<file path="config.mk">
export PLATFORM = ihp-sg13g2
export DESIGN_NAME = rgb_fade_pwm
export DESIGN_NICKNAME = d
export VERILOG_FILES = /design/src/rtl/rgb_fade_pwm.sv
export SDC_FILE = /design/constraint.sdc
export NUM_CORES = 1
export LEC_CHECK = 0
export ABC_AREA = 1
export BUFFER_PORTS_ARGS = -buffer_cell sg13g2_buf_2
export CAP_MARGIN = 5
export CORE_MARGIN = 20
export CORE_UTILIZATION = 61
export CTS_CLUSTER_SIZE = 7
export DETAILED_ROUTE_END_ITERATION = 7
export PLACE_DENSITY = 0.82
export SLEW_MARGIN = 30
export SYNTH_ARGS = -nofsm -noshare
export SYNTH_HDL_FRONTEND = slang
export SYNTH_SLANG_ARGS = --single-unit
</file>
<file path="constraint.sdc">
create_clock -name clk -period 1.8 [get_ports clk]
set_input_delay 0 -clock clk [delete_from_list [all_inputs] [get_ports clk]]
set_output_delay 0 -clock clk [all_outputs]
set_load 0.02 [all_outputs]
</file>
<file path="src/rtl/rgb_fade_pwm.sv">
// RGB LED PWM driver: one-hot palette select with optional linear fade.
// Duty changes reach the lanes only at PWM period boundaries.
module rgb_fade_pwm #(
   parameter int PWM_W    = 8,
   parameter int N_LED    = 4,
   parameter int STEP_DIV = 1024
) (
   input  logic             clk,
   input  logic             rst,
   input  logic [7:0]       btn,
   input  logic             fade_en,
   output logic [N_LED-1:0] led_r,
   output logic [N_LED-1:0] led_g,
   output logic [N_LED-1:0] led_b,
   output logic             busy,
   output logic             done,
   output logic [2:0]       color_idx
);

   localparam int PSC_W = (STEP_DIV > 1) ? $clog2(STEP_DIV) : 1;
   localparam logic [PSC_W-1:0] PSC_TC = PSC_W'(STEP_DIV - 1);

   typedef logic [2:0][PWM_W-1:0] chan_t;

   function automatic logic [23:0] pal_f(input logic [2:0] i);
      logic [23:0] p;
      unique case (i)
         3'd0: p = {8'd255, 8'd0,   8'd0};
         3'd1: p = {8'd255, 8'd102, 8'd0};
         3'd2: p = {8'd255, 8'd255, 8'd0};
         3'd3: p = {8'd0,   8'd255, 8'd0};
         3'd4: p = {8'd0,   8'd0,   8'd255};
         3'd5: p = {8'd0,   8'd0,   8'd128};
         3'd6: p = {8'd128, 8'd0,   8'd128};
         default: p = {8'd255, 8'd255, 8'd255};
      endcase
      return p;
   endfunction

   // Repeat the byte's top bits below it so 8'hFF becomes all-ones.
   function automatic logic [PWM_W-1:0] expand_f(input logic [7:0] v);
      logic [15:0] t;
      t = {v, v} >> (16 - PWM_W);
      return t[PWM_W-1:0];
   endfunction

   logic [PWM_W-1:0] cnt_q, cnt_d;
   logic [PSC_W-1:0] psc_q, psc_d;
   chan_t            tgt_q, tgt_d;
   chan_t            cur_q, cur_d;
   chan_t            act_q, act_d;
   logic [2:0]       led_q, led_d;
   logic [2:0]       idx_q, idx_d;
   logic             busy_q, busy_d;
   logic             done_q, done_d;

   logic             hot;
   logic [2:0]       hot_idx;
   logic [23:0]      pal;
   chan_t            tgt_new;

   always_comb begin
      hot     = (btn != 8'd0) && ((btn & (btn - 8'd1)) == 8'd0);
      hot_idx = 3'd0;
      for (int i = 0; i < 8; i++) begin
         if (btn[i]) hot_idx = 3'(i);
      end
      pal        = pal_f(hot_idx);
      tgt_new[2] = expand_f(pal[23:16]);
      tgt_new[1] = expand_f(pal[15:8]);
      tgt_new[0] = expand_f(pal[7:0]);
   end

   always_comb begin
      cnt_d  = cnt_q + 1'b1;
      psc_d  = (psc_q == PSC_TC) ? '0 : psc_q + 1'b1;
      tgt_d  = tgt_q;
      cur_d  = cur_q;
      idx_d  = idx_q;
      act_d  = (&cnt_q) ? cur_q : act_q;
      busy_d = (cur_q != tgt_q);
      done_d = busy_q & ~busy_d;
      for (int c = 0; c < 3; c++) begin
         led_d[c] = (cnt_q < act_q[c]);
      end
      if (hot) begin
         tgt_d = tgt_new;
         idx_d = hot_idx;
         psc_d = '0;
         if (!fade_en) cur_d = tgt_new;
      end else if (fade_en && (psc_q == PSC_TC)) begin
         for (int c = 0; c < 3; c++) begin
            if (cur_q[c] < tgt_q[c]) begin
               cur_d[c] = cur_q[c] + 1'b1;
            end else if (cur_q[c] > tgt_q[c]) begin
               cur_d[c] = cur_q[c] - 1'b1;
            end
         end
      end
   end

   always_ff @(posedge clk or negedge rst) begin
      if (!rst) begin
         cnt_q  <= '0;
         psc_q  <= '0;
         tgt_q  <= '0;
         cur_q  <= '0;
         act_q  <= '0;
         led_q  <= '0;
         idx_q  <= '0;
         busy_q <= 1'b0;
         done_q <= 1'b0;
      end else begin
         cnt_q  <= cnt_d;
         psc_q  <= psc_d;
         tgt_q  <= tgt_d;
         cur_q  <= cur_d;
         act_q  <= act_d;
         led_q  <= led_d;
         idx_q  <= idx_d;
         busy_q <= busy_d;
         done_q <= done_d;
      end
   end

   assign led_r     = {N_LED{led_q[2]}};
   assign led_g     = {N_LED{led_q[1]}};
   assign led_b     = {N_LED{led_q[0]}};
   assign busy      = busy_q;
   assign done      = done_q;
   assign color_idx = idx_q;

endmodule

</file>
Word-level counts from Yosys, hierarchy flattened

Cells that the tools add are included.

Add/sub/neg operators: 9
Magnitude comparators: 9
Eq/ne operators: 9
Muxes and demuxes: 19
Bitwise operators: 3
Reductions and logical operators: 13

Operators with widths:

| kind                    | count |
|---|---|
| $pmux W24 S7            | 1 |
| $mux W24                | 3 |
| $lt A8 B8 Y1            | 6 |
| $mux W8                 | 6 |
| $add A8 B1 Y8 const B   | 4 |
| $sub A8 B1 Y8 const B   | 4 |
| $gt A8 B8 Y1            | 3 |
| $ne A24 B24 Y1          | 1 |
| $mux W10                | 2 |
| $mux W3                 | 4 |
| $add A10 B1 Y10 const B | 1 |
| $eq A10 B10 Y1 const B  | 1 |
| $eq A3 B3 Y1 const B    | 3 |
| $reduce_and A3 Y1       | 3 |
| $reduce_bool A3 Y1      | 3 |
| $and A8 B8 Y8           | 1 |
| $logic_not A8 Y1        | 1 |
| $reduce_and A8 Y1       | 1 |
| $reduce_bool A8 Y1      | 1 |
| $eq A3 B2 Y1 const B    | 2 |
| $mux W2                 | 2 |
| $eq A3 B1 Y1 const B    | 1 |
| $logic_not A3 Y1        | 1 |
| $logic_and A1 B1 Y1     | 2 |
| other kinds (5)         | 5 |

Register bits: 98
Input port bits: 11
Output and inout port bits: 17
Logic and storage cells: 77

Depth between registers and ports, before layout

Gate-level depths: netlist of run 1.

Depth after elaboration: 11
Mapped depth: 23
Gate-level depth less buffers: 22

Worst setup path after synthesis of run 1

OpenSTA, ideal clock, no wires.

Path type: reg2reg
From: reg psc_q[0]
To: reg cur_q[21] in the netlist's numbering
Library setup time: 0.127 ns
Arrival time: 1.412 ns
Required time: 1.673 ns
Slack: 0.261 ns
Stages on the path, launching flop included: 23
Path buffers: 1
Period minus slack after synthesis: 1.539 ns
Cell sequence: dfrbpq_1 nand2_2 inv_4 nand2_2 inv_4 nand2_2 inv_4 nand2_2 inv_4 nand2_2 inv_4 nand2_2 inv_4 nand2_2 inv_4 nand2_2 nor2b_2 nand3_1 o21ai_1 buf_8 nand2_2 nor2_2 a22oi_1

Cells in the longest elaborated chain, start to end: 4

RTL lines:

| what                         | RTL line | RTL |
|---|---|---|
| start: declaration           | 48       | `logic [PSC_W-1:0] psc_q, psc_d;` |
| start signal: assignment     | 115      | `psc_q <= psc_d;` |
| $eq A10 B10 Y1               | 91       | `end else if (fade_en && (psc_q == PSC_TC)) begin` |
| $logic_and A1 B1 Y1          | 91       |  |
| $reduce_bool A2 Y1 (no line) | n/a      |  |
| $reduce_and A3 Y1 (no line)  | n/a      |  |
| end signal: assignment       | 117      | `cur_q <= cur_d;` |
| end: declaration             | 50       | `chan_t cur_q, cur_d;` |

No other way between the ends.
A chain may end at the register's enable or synchronous reset.

Worst setup path after layout of run 1

From: reg cur_q[18] in the netlist's numbering
To: reg cur_q[23] in the netlist's numbering

Cells in the longest elaborated chain, start to end: 5
Elaborated cells on any way between the ends: 10
Those cells by class: 2 x add/sub; 2 x order compare; 4 x mux; 2 x reduce/logical

RTL lines:

| what          | RTL line | RTL |
|---|---|---|
| $sub A8 B1 Y8 | 96       | `cur_d[c] = cur_q[c] - 1'b1;` |
| $mux W8       | 95       | `end else if (cur_q[c] > tgt_q[c]) begin` |
| $mux W8       | 93       | `if (cur_q[c] < tgt_q[c]) begin` |
| $mux W24      | 91       |  |
| $mux W24      | 86       | `if (hot) begin` |

Parallel ways exist; a longest one is shown, timed or not. The select of a mux whose other input is x is not followed.

==> results of run 1 <==
-- metal layers --
metal | global-route usage, % | share of wire [%] | vias up | wire (um)
Metal5 | 0 | 0 | - | 0
Metal4 | 0.1490 | 5.6 | 0 | 871
Metal3 | 13.05 | 43 | 177 | 6692
Metal2 | 22.29 | 52 | 2024 | 8082
Metal1 | - | - | 2225 | -
-- cell type report --
| class | instances | area share (%) |
|---|---|---|
| Multi-Input combinational cell | 417 | 40.94 |
| Sequential cell | 79 | 40.91 |
| Inverter | 86 | 5.694 |
| Clock inverter | 1 | 0.05732 |
| Timing Repair Buffer | 94 | 8.273 |
| Clock buffer | 17 | 4.127 |
-- worst register-to-register path: cells and delay by family, from the launching register on --
| kind | cells | stage delay [ns] |
|---|---|---|
| simple gates | 12 | 1.15 |
| flops | 1 | 0.21 |
| buf+inv | 2 | 0.12 |
| compound gates | 2 | 0.13 |
-- worst max-delay path by stage --
stage,startpoint,end,slack (ns),depth (start not counted)
after floorplan,psc_q[0]$_DFF_PN0_,cur_q[21]$_DFFE_PN0P_,0.26,22
after global placement,cur_q[20]$_DFFE_PN0P_,cur_q[23]$_DFFE_PN0P_,0.02,16
after detailed placement,cur_q[21]$_DFFE_PN0P_,cur_q[23]$_DFFE_PN0P_,-0.11,17
after CTS,tgt_q[12]$_DFFE_PN0P_,cur_q[14]$_DFFE_PN0P_,0.004,19
after global routing,cur_q[18]$_DFFE_PN0P_,cur_q[23]$_DFFE_PN0P_,-0.07,16
final,cur_q[18]$_DFFE_PN0P_,cur_q[23]$_DFFE_PN0P_,0.06,16
-- registers in the layout (all words and copies together), names as in the netlist --
| signal | count |
|---|---|
| act_q | 24 |
| cur_q | 24 |
| psc_q | 10 |
| cnt_q | 8 |
| tgt_q | 6 |
| led_q | 3 |
| color_idx | 2 |
| busy | 1 |
| done | 1 |
-- layout by cell type, fill, tap and decap left out, types with 23 or more instances in the layout --
cell       n
buf_2     30
nand2_2   27
o21ai_1   66
a22oi_1   35
nand3_1   23
inv_1     69
nor2_1    63
buf_1     59
a21oi_1   24
nand2_1   84
dfrbpq_1  71
-- kinds of logic after synthesis --
logic type	share of synthesized area (%)
simple gates	25.19
buf+inv	9.826
flops	45.56
mux	0.2136
xor+xnor	2.734
compound gates	16.48
-- what timing repair did --
action                                 4_1_cts  5_1_grt
gates resized for setup                      1       42
gates cloned                                 0        0
pin swaps                                    0       11
setup endpoints to repair                    3       24
hold buffers                                 2        0
setup buffers                                1       20
endpoints found under the hold margin        3        0
-- metrics by stage --
step / util (%) / setup WS (ns) / TNS (ns) / total power, mW
after floorplan: - / 0.2609 / 0 / 3.990
after global placement: 65.65 / 0.02483 / 0 / 4.189
final: 71.21 / 0.06272 / 0 / 5.649
after detailed placement: 65.65 / -0.1140 / -0.1718 / 4.281
after global routing: 71.21 / -0.06879 / -0.1873 / 5.927
after CTS: 68.95 / 0.004417 / 0 / 5.415
-- power breakdown --
part / total, mW / switching (mW) / internal, mW
Combinational: 1.76 / 1.06 / 0.705
Sequential: 2.77 / 0.129 / 2.64
Clock: 1.12 / 0.447 / 0.672
==> impl_metrics.csv, run 1 <==
group,metric,value,unit
status,status,"finished with violations",
status,violations,"fanout limit",
sta,relSlewSlack,90.87,%
global_routing,grt_pass1_wl,24.75,mm
synth,synth_ff_type,"dfrbpq_1",
synth,netlist_area,8495,um2
sta,drv_fanout,1,
critical_path,r2r_start,"cur_q[18]$_DFFE_PN0P_",
drt,vias,4426,
clock_tree,clockBufferDepth,2,
synth,ys_ff_latch,79,
global_routing,antenna_found_initial,0,
critical_path,regToRegEndpoint,"cur_q[23]$_DFFE_PN0P_",
final_layout,nets,706,
hold_path,hold_start,"btn[4]",
placement,postPlaceCellArea,8754,um2
drt,firstDrtPassIters,4,
placement,dp_cells,653,
global_routing,grt_max_degree,17,
final_layout,layout-drive-gt1-share,18.30,%
synth,synth_top_cell_area_share,45.56,%
synth,synth.area.top_cells,"dfrbpq_1 46%, nand2_1 8.1%, o21ai_1 7.0%",
placement,hpwl,11.55,mm
clock_tree,cts_tree,"done",
critical_path,crit_buf_inv,2,
drt,wl,15.65,mm
sta,fin_skew,0.008648,ns
sta,fin_crit,1.737,ns
synth,yosys.cell_types.count,30,
placement,routabilityCongestion,0.5133,
drt,viasPerCell,6.378,
pwr,power.leakage,299.7,nW
critical_path,slowest_delay,0.21,ns
hold_path,min_path_type,"in2reg",
floorplanning,io_pins,28,
critical_path,arrival,1.96,ns
sta,period_share,96.52,%
drt,wl_per_cell,22.55,um
clock_tree,cts_buffers,17,
job,max_cap_violations,0,
final_layout,area_growth,11.79,%
floorplanning,die_x,158.0,um
critical_path,cp.required,2.02,ns
critical_path,slowest_stage,"dfrbpq_1",
sta,worst_pin_slew,0.2289,ns
final_layout,multiInputGateArea,3888,um2
critical_path,crit_chain,"inv_1, nor3_2, nand2_2, nand3_1, nand2_2, nor2_2, a21oi_2, nand2b_1, nand3_1, nand2_2, inv_1, nand2_1, nand4_1, nand3b_1, nand3_1, a21oi_2",
critical_path,cp_max_fo,6,
critical_path,critPathKind,"reg2reg",
synth,synth_warnings,1,
clock_tree,clockRootBuffer,"buf_4",
final_layout,fin_area,9497,um2
synth,synth.yosys.seq_area_share,45.56,%
clock_tree,clk_latency,0.34,ns
drt,initialDrtViolationCount,269,
clock_tree,cts_max_level,4,
critical_path,r2r_cells,16,
sta,fin_hold_ws,0.03846,ns
final_layout,n_antenna_cell,0,
final_layout,seqCellArea,3885,um2
floorplanning,coreArea,13340,um2
sta,fmax,575.6,MHz
synth,synthMostInstantiatedCell,"nand2_1",
global_routing,grt_usage,8.602,%
sta,hold_viol,0,
synth,synth_fp_nets,621,
pwr,irDropWorstVdd,16.16,mV
critical_path,crit_family,"simple AND/OR/NAND/NOR gates",
hold_path,hold_depth,6,
clock_tree,clkTransAtPathRegs,0.04,ns
synth,synth_common_cells,"95 x nand2_1, 79 x dfrbpq_1, 73 x inv_1, 69 x nor2_1, 66 x o21ai_1",
global_routing,grt-ovfl-total,0,
floorplanning,fp-row-count,30,
sta,setup_viol,0,
synth,syn_area_per_cell,13.93,um2
critical_path,cp-start-kind,"flop",
drt,ant_nets,0,
final_layout,n_fill_cell,624,
hold_path,holdPathEnd,"tgt_q[12]$_DFFE_PN0P_",
floorplanning,die_h,158.0,um
pwr,power.density,594.9,nW/um2
synth,synth_top_cell_by_area,"dfrbpq_1",
critical_path,end_kind,"flop",
floorplanning,tap_cells,0,
sta,final_max_slew_viol_count,0,
floorplanning,die_area,24970,um2
drt,drc_errors,0,
synth,netlist_instances,610,
floorplanning,start_util,63.70,%
critical_path,r2r_setup_slack,0.06,ns
final_layout,fin_cells,694,
placement,port_buffers,27,
global_routing,grt_pass1_vias,4083,
clock_tree,clock_sinks,79,
No activity file was read; power rests on OpenSTA's default activity.
==> run 2, diff against run 1 <==
SETUP_SLACK_MARGIN = 0.1   (was not set)
==> run 2 against run 1 <==
Against the previous run: the run ends with fanout limit, setup timing unresolved; largest power group unchanged; combinational power up 11%; clock power about the same; fmax down 5.9%; clock-buffer cell count unchanged; via count up 8.1%; total power up 3.8%; utilization up 4.6 points; final area up 6.4%; die area unchanged.
==> impl_metrics.csv, run 2 (synthesis results as in run 1) <==
group,metric,value,unit
status,status,"finished with violations",
status,violations,"fanout limit, setup timing",
final_layout,layout-drive-gt1-share,21.09,%
clock_tree,clkTransAtPathRegs,0.04,ns
pwr,irDropWorstVdd,11.87,mV
hold_path,hold_depth,5,
global_routing,antenna_found_initial,0,
clock_tree,clockBufferDepth,2,
global_routing,use_metal2,22.53,%
hold_path,min_path_type,"in2reg",
clock_tree,clk_latency,0.34,ns
final_layout,multiInputGateArea,3979,um2
job,max_cap_violations,0,
drt,wl,17.69,mm
global_routing,grt_pass1_vias,4111,
drt,vias,4783,
floorplanning,tap_cells,0,
sta,drv_fanout,1,
global_routing,grt_max_degree,17,
drt,drc_errors,0,
critical_path,arrival,2.04,ns
placement,dp_cells,653,
global_routing,grt-ovfl-total,0,
sta,fin_crit,1.846,ns
global_routing,top_usage_layer,"Metal2",
clock_tree,clock_sinks,79,
drt,firstDrtPassIters,5,
sta,fin_skew,0.009618,ns
clock_tree,clockRootBuffer,"buf_4",
sta,tns,-0.04773,ns
final_layout,seqCellArea,3894,um2
placement,routabilityCongestion,0.5133,
final_layout,utilization,75.78,%
final_layout,mostFrequentLayoutCells,"114 x buf_1, 74 x nand2_1, 66 x inv_1, 66 x o21ai_1, 66 x dfrbpq_1",
clock_tree,cts_buffers,17,
critical_path,cp_max_fo,3,
pwr,power.density,580.3,nW/um2
placement,pre_cts_ws,-0.1140,ns
placement,hpwl,11.55,mm
floorplanning,die_h,158.0,um
pwr,fin_total_pwr,5.865,mW
final_layout,fin_cells,754,
global_routing,grt_usage,8.679,%
floorplanning,start_util,63.70,%
sta,setup_viol,2,
critical_path,cp.required,1.99,ns
floorplanning,die_x,158.0,um
global_routing,grt_pass1_wl,24.95,mm
sta,relSlewSlack,87.39,%
sta,worst_pin_slew,0.3163,ns
sta,fin_hold_ws,0.01573,ns
pwr,power.leakage,278.0,nW
final_layout,final_common_cell,"buf_1",
sta,setup_ws,-0.04553,ns
global_routing,metal3_usage,13.14,%
critical_path,critPathKind,"reg2reg",
drt,wl_per_cell,23.47,um
final_layout,nets,766,
sta,rsz0062_at_grt,"yes",
critical_path,end_kind,"flop",
clock_tree,cts_max_level,4,
sta,hold_viol,0,
placement,postPlaceCellArea,8754,um2
final_layout,top_regs,"act_q x24, cur_q x24, psc_q x10",
drt,ant_nets,0,
sta,period_share,102.5,%
global_routing,metal4_usage,0.1490,%
drt,initialDrtViolationCount,308,
final_layout,n_antenna_cell,0,
final_layout,n_fill_cell,556,
final_layout,fin_area,10110,um2
clock_tree,cts_tree,"done",
floorplanning,io_pins,28,
drt,viasPerCell,6.344,
sta,final_max_slew_viol_count,0,
floorplanning,coreArea,13340,um2
final_layout,area_growth,18.97,%
critical_path,cp-start-kind,"flop",
placement,port_buffers,27,
floorplanning,fp-row-count,30,
sta,fmax,541.9,MHz
critical_path,r2r_cells,24,
floorplanning,die_area,24970,um2
run 2: worst paths after layout:
path	start	to	slack, ns
max	psc_q[0]$_DFF_PN0_	psc_q[5]$_DFF_PN0_	-0.05
min	btn[7]	tgt_q[12]$_DFFE_PN0P_	0.02
max reg2reg	psc_q[0]$_DFF_PN0_	psc_q[5]$_DFF_PN0_	-0.05
min reg2reg	act_q[6]$_DFFE_PN0P_	act_q[6]$_DFFE_PN0P_	0.29
max in group asynchronous	rst	act_q[6]$_DFFE_PN0P_	1.27
min in group asynchronous	rst	cur_q[16]$_DFFE_PN0P_	0.06
run 2: layout make-up:
class,instances,area share [%]
flip-flops and latches,79,38.53
repair buffers,154,12.69
clock inverters,1,0.05386
multi-input cells,417,39.37
clock buffers,17,3.878
inverters,86,5.476
run 2: critical path: stages (launching register included):
cell and delay [ns]:
dfrbpq_2 0.20, nand2_2 0.07, inv_4 0.04, nand2_2 0.05, inv_4 0.03, nand2_2 0.05, inv_4 0.03, nand2_2 0.06
inv_4 0.04, buf_1 0.07, buf_1 0.08, buf_1 0.07, buf_1 0.06, buf_1 0.07, buf_1 0.08, buf_1 0.08
buf_1 0.06, buf_1 0.06, buf_1 0.06, buf_1 0.06, buf_1 0.06, buf_1 0.06, buf_1 0.08, nor2_2 0.05
nor3_2 0.12
run 2: layer usage:
layer / wire [um] / vias to the layer above
Metal1: - / 2342
Metal2: 8999 / 2144
Metal3: 7061 / 293
Metal4: 1625 / 4
Metal5: 6 / -
run 2: what timing repair did:
item | CTS | global route
endpoints found under the setup margin | 22 | 25
setup buffers | 6 | 75
gates resized for setup | 8 | 71
hold buffers | 2 | 0
pin swaps | 1 | 36
hold endpoints to repair | 3 | 0
run 2: power breakdown:
| part | switching, mW | internal, mW |
|---|---|---|
| logic | 1.16 | 0.792 |
| clock network | 0.454 | 0.671 |
| registers | 0.141 | 2.64 |
| total | 1.76 | 4.11 |
==> run 3, diff against run 2 <==
CORE_UTILIZATION = 65   (was 61)
PLACE_DENSITY = 0.87   (was 0.82)
clock period = 2.33 ns   (was 1.8 ns; I/O delays follow)
==> run 3 against run 2 <==
Against the previous run: the run ends with fanout limit unresolved; worst hold slack gained 0.020 ns; fmax fell by 4.1%; utilization shrank 2.6 points; sequential cell count unchanged; clock-buffer cell count stayed put; combinational power shrank 39%; total power is 29% lower; sequential share of layout area increased by 3.9 points; die area shrank 4.6%; sequential power decreased by 24%; clock power shrank 24%; largest power group unchanged; highest routed layer unchanged.
==> impl_metrics.csv, run 3 (synthesis results as in run 1) <==
group,metric,value,unit
status,status,"finished with violations",
status,violations,"fanout limit",
critical_path,critPathKind,"reg2reg",
global_routing,grt_max_degree,17,
sta,fin_skew,0.003265,ns
global_routing,metal4_usage,0,%
sta,hold_viol,0,
drt,wl_per_cell,22.21,um
critical_path,cp.required,2.54,ns
clock_tree,clockRootBuffer,"buf_4",
critical_path,cp_max_fo,7,
critical_path,r2r_cells,17,
clock_tree,cts_tree,"done",
floorplanning,die_h,154.3,um
drt,viasPerCell,6.410,
sta,fmax,519.9,MHz
clock_tree,cts_buffers,17,
global_routing,grt-ovfl-total,0,
sta,final_max_slew_viol_count,0,
final_layout,top_regs,"act_q x24, cur_q x24, psc_q x10",
critical_path,slowest_delay,0.19,ns
critical_path,cpMostUsedCell,"nand2_1",
final_layout,area_growth,7.454,%
placement,routabilityCongestion,0.5618,
final_layout,seqCellArea,3870,um2
critical_path,crit_chain,"buf_1, nor2_1, a21oi_1, nand2_1, nor2_1, nand2_2, nand2_1, buf_1, xnor2_1, nand2_1, nand2_2, inv_1, nand2b_2, nand2_1, nand2b_1, nand3_1, a21oi_1",
final_layout,layout-drive-gt1-share,12.95,%
critical_path,regToRegEndpoint,"cur_q[14]$_DFFE_PN0P_",
clock_tree,clk_latency,0.33,ns
floorplanning,io_pins,28,
sta,worst_pin_slew,0.3091,ns
global_routing,antenna_found_initial,0,
sta,drv_fanout,1,
placement,hpwl,11.47,mm
global_routing,grt_pass1_wl,24.11,mm
global_routing,grt_pass1_vias,4075,
drt,drc_errors,0,
sta,fin_crit,1.924,ns
sta,period_share,82.56,%
sta,tns,0,ns
floorplanning,die_x,154.3,um
clock_tree,clock_sinks,79,
final_layout,nets,676,
clock_tree,clkTransAtPathRegs,0.03,ns
critical_path,crit_buf_inv,3,
floorplanning,die_area,23810,um2
sta,setup_viol,0,
job,max_cap_violations,0,
drt,initialDrtViolationCount,211,
critical_path,cp-start-kind,"flop",
critical_path,slowest_stage,"dfrbpq_1",
final_layout,n_fill_cell,564,
critical_path,crit_family,"simple AND/OR/NAND/NOR gates",
global_routing,grt_usage,8.637,%
clock_tree,clockBufferDepth,2,
hold_path,holdPathEnd,"tgt_q[7]$_DFFE_PN0P_",
critical_path,arrival,2.14,ns
placement,dp_cells,643,
floorplanning,coreArea,12470,um2
critical_path,r2r_setup_slack,0.41,ns
final_layout,fin_cells,664,
hold_path,min_path_type,"in2reg",
drt,ant_nets,0,
pwr,power.density,456.4,nW/um2
final_layout,n_antenna_cell,0,
clock_tree,cts_max_level,4,
critical_path,end_kind,"flop",
final_layout,multiInputGateArea,3790,um2
drt,vias,4256,
clock_tree,cts_resized,0,
critical_path,r2r_start,"tgt_q[12]$_DFFE_PN0P_",
placement,port_buffers,27,
sta,relSlewSlack,87.67,%
floorplanning,tap_cells,0,
final_layout,final_common_cell,"nand2_1",
global_routing,use_metal2,22.31,%
pwr,irDropWorstVdd,11.01,mV
drt,firstDrtPassIters,4,
drt,wl,14.75,mm
critical_path,crit_start,"tgt_q[12]$_DFFE_PN0P_",
sta,rsz0062_at_grt,"no",
floorplanning,fp-row-count,29,
pwr,power.leakage,265.8,nW
global_routing,metal3_usage,13.32,%
final_layout,mostFrequentLayoutCells,"95 x nand2_1, 79 x dfrbpq_1, 74 x inv_1",
global_routing,top_usage_layer,"Metal2",
hold_path,hold_depth,5,
hold_path,hold_start,"btn[5]",
floorplanning,start_util,68.12,%
==> run 3: final cells by class <==
| cell class | instances | area share [%] |
|---|---|---|
| Inverter | 86 | 5.784 |
| Multi-Input combinational cell | 417 | 41.52 |
| Sequential cell | 79 | 42.40 |
| Clock inverter | 1 | 0.05963 |
| Clock buffer | 17 | 4.293 |
| Timing Repair Buffer | 64 | 5.943 |
==> run 3: metal layers <==
| metal | up-vias | wire, um |
|---|---|---|
| Metal4 | 3 | 732 |
| Metal3 | 169 | 6375 |
| Metal5 | - | 13 |
| Metal2 | 1931 | 7625 |
| Metal1 | 2153 | - |
==> run 3: what timing repair did <==
action	4_1_cts	5_1_grt
hold buffers	3	0
endpoints found under the hold margin	9	0
setup buffers	0	0
setup endpoints to repair	0	0
==> run 3: worst reg2reg max path: stages (launching register included) <==
cell	delay, ns
dfrbpq_1	0.19
buf_1	0.16
nor2_1	0.08
a21oi_1	0.11
nand2_1	0.07
nor2_1	0.13
nand2_2	0.10
nand2_1	0.08
buf_1	0.17
xnor2_1	0.18
nand2_1	0.11
nand2_2	0.05
inv_1	0.05
nand2b_2	0.04
nand2_1	0.05
nand2b_1	0.04
nand3_1	0.10
a21oi_1	0.08
==> run 3: worst max path at each step <==
stage | cells past startpoint | end | slack [ns]
2_1_floorplan | 22 | cur_q[21]$_DFFE_PN0P_ | 0.79
3_3_place_gp | 22 | cur_q[20]$_DFFE_PN0P_ | 0.55
3_5_place_dp | 17 | cur_q[14]$_DFFE_PN0P_ | 0.45
4_1_cts | 17 | cur_q[14]$_DFFE_PN0P_ | 0.43
5_1_grt | 17 | cur_q[14]$_DFFE_PN0P_ | 0.21
6_report | 17 | cur_q[14]$_DFFE_PN0P_ | 0.41
==> run 3: power by group <==
part           total, mW  switching (mW)  internal [mW]
Sequential          2.13          0.0966           2.03
Clock              0.853           0.335          0.518
Combinational       1.18           0.732          0.451
Total               4.17            1.16           3.00
==> run 3: metrics by stage <==
step / hold WS [ns] / cell area [um2] / util, % / power [mW] / setup WS, ns
final: 0.03611 / 9128 / 73.20 / 4.166 / 0.4064
after detailed placement: 0.2565 / 8682 / 69.62 / 3.297 / 0.4460
after global placement: 0.2553 / 8682 / 69.62 / 3.223 / 0.5520
after floorplan: 0.09701 / 8495 / - / 3.082 / 0.7909
after global routing: 0.05414 / 9128 / 73.20 / 4.391 / 0.2089
after CTS: 0.02262 / 9128 / 73.20 / 4.164 / 0.4287
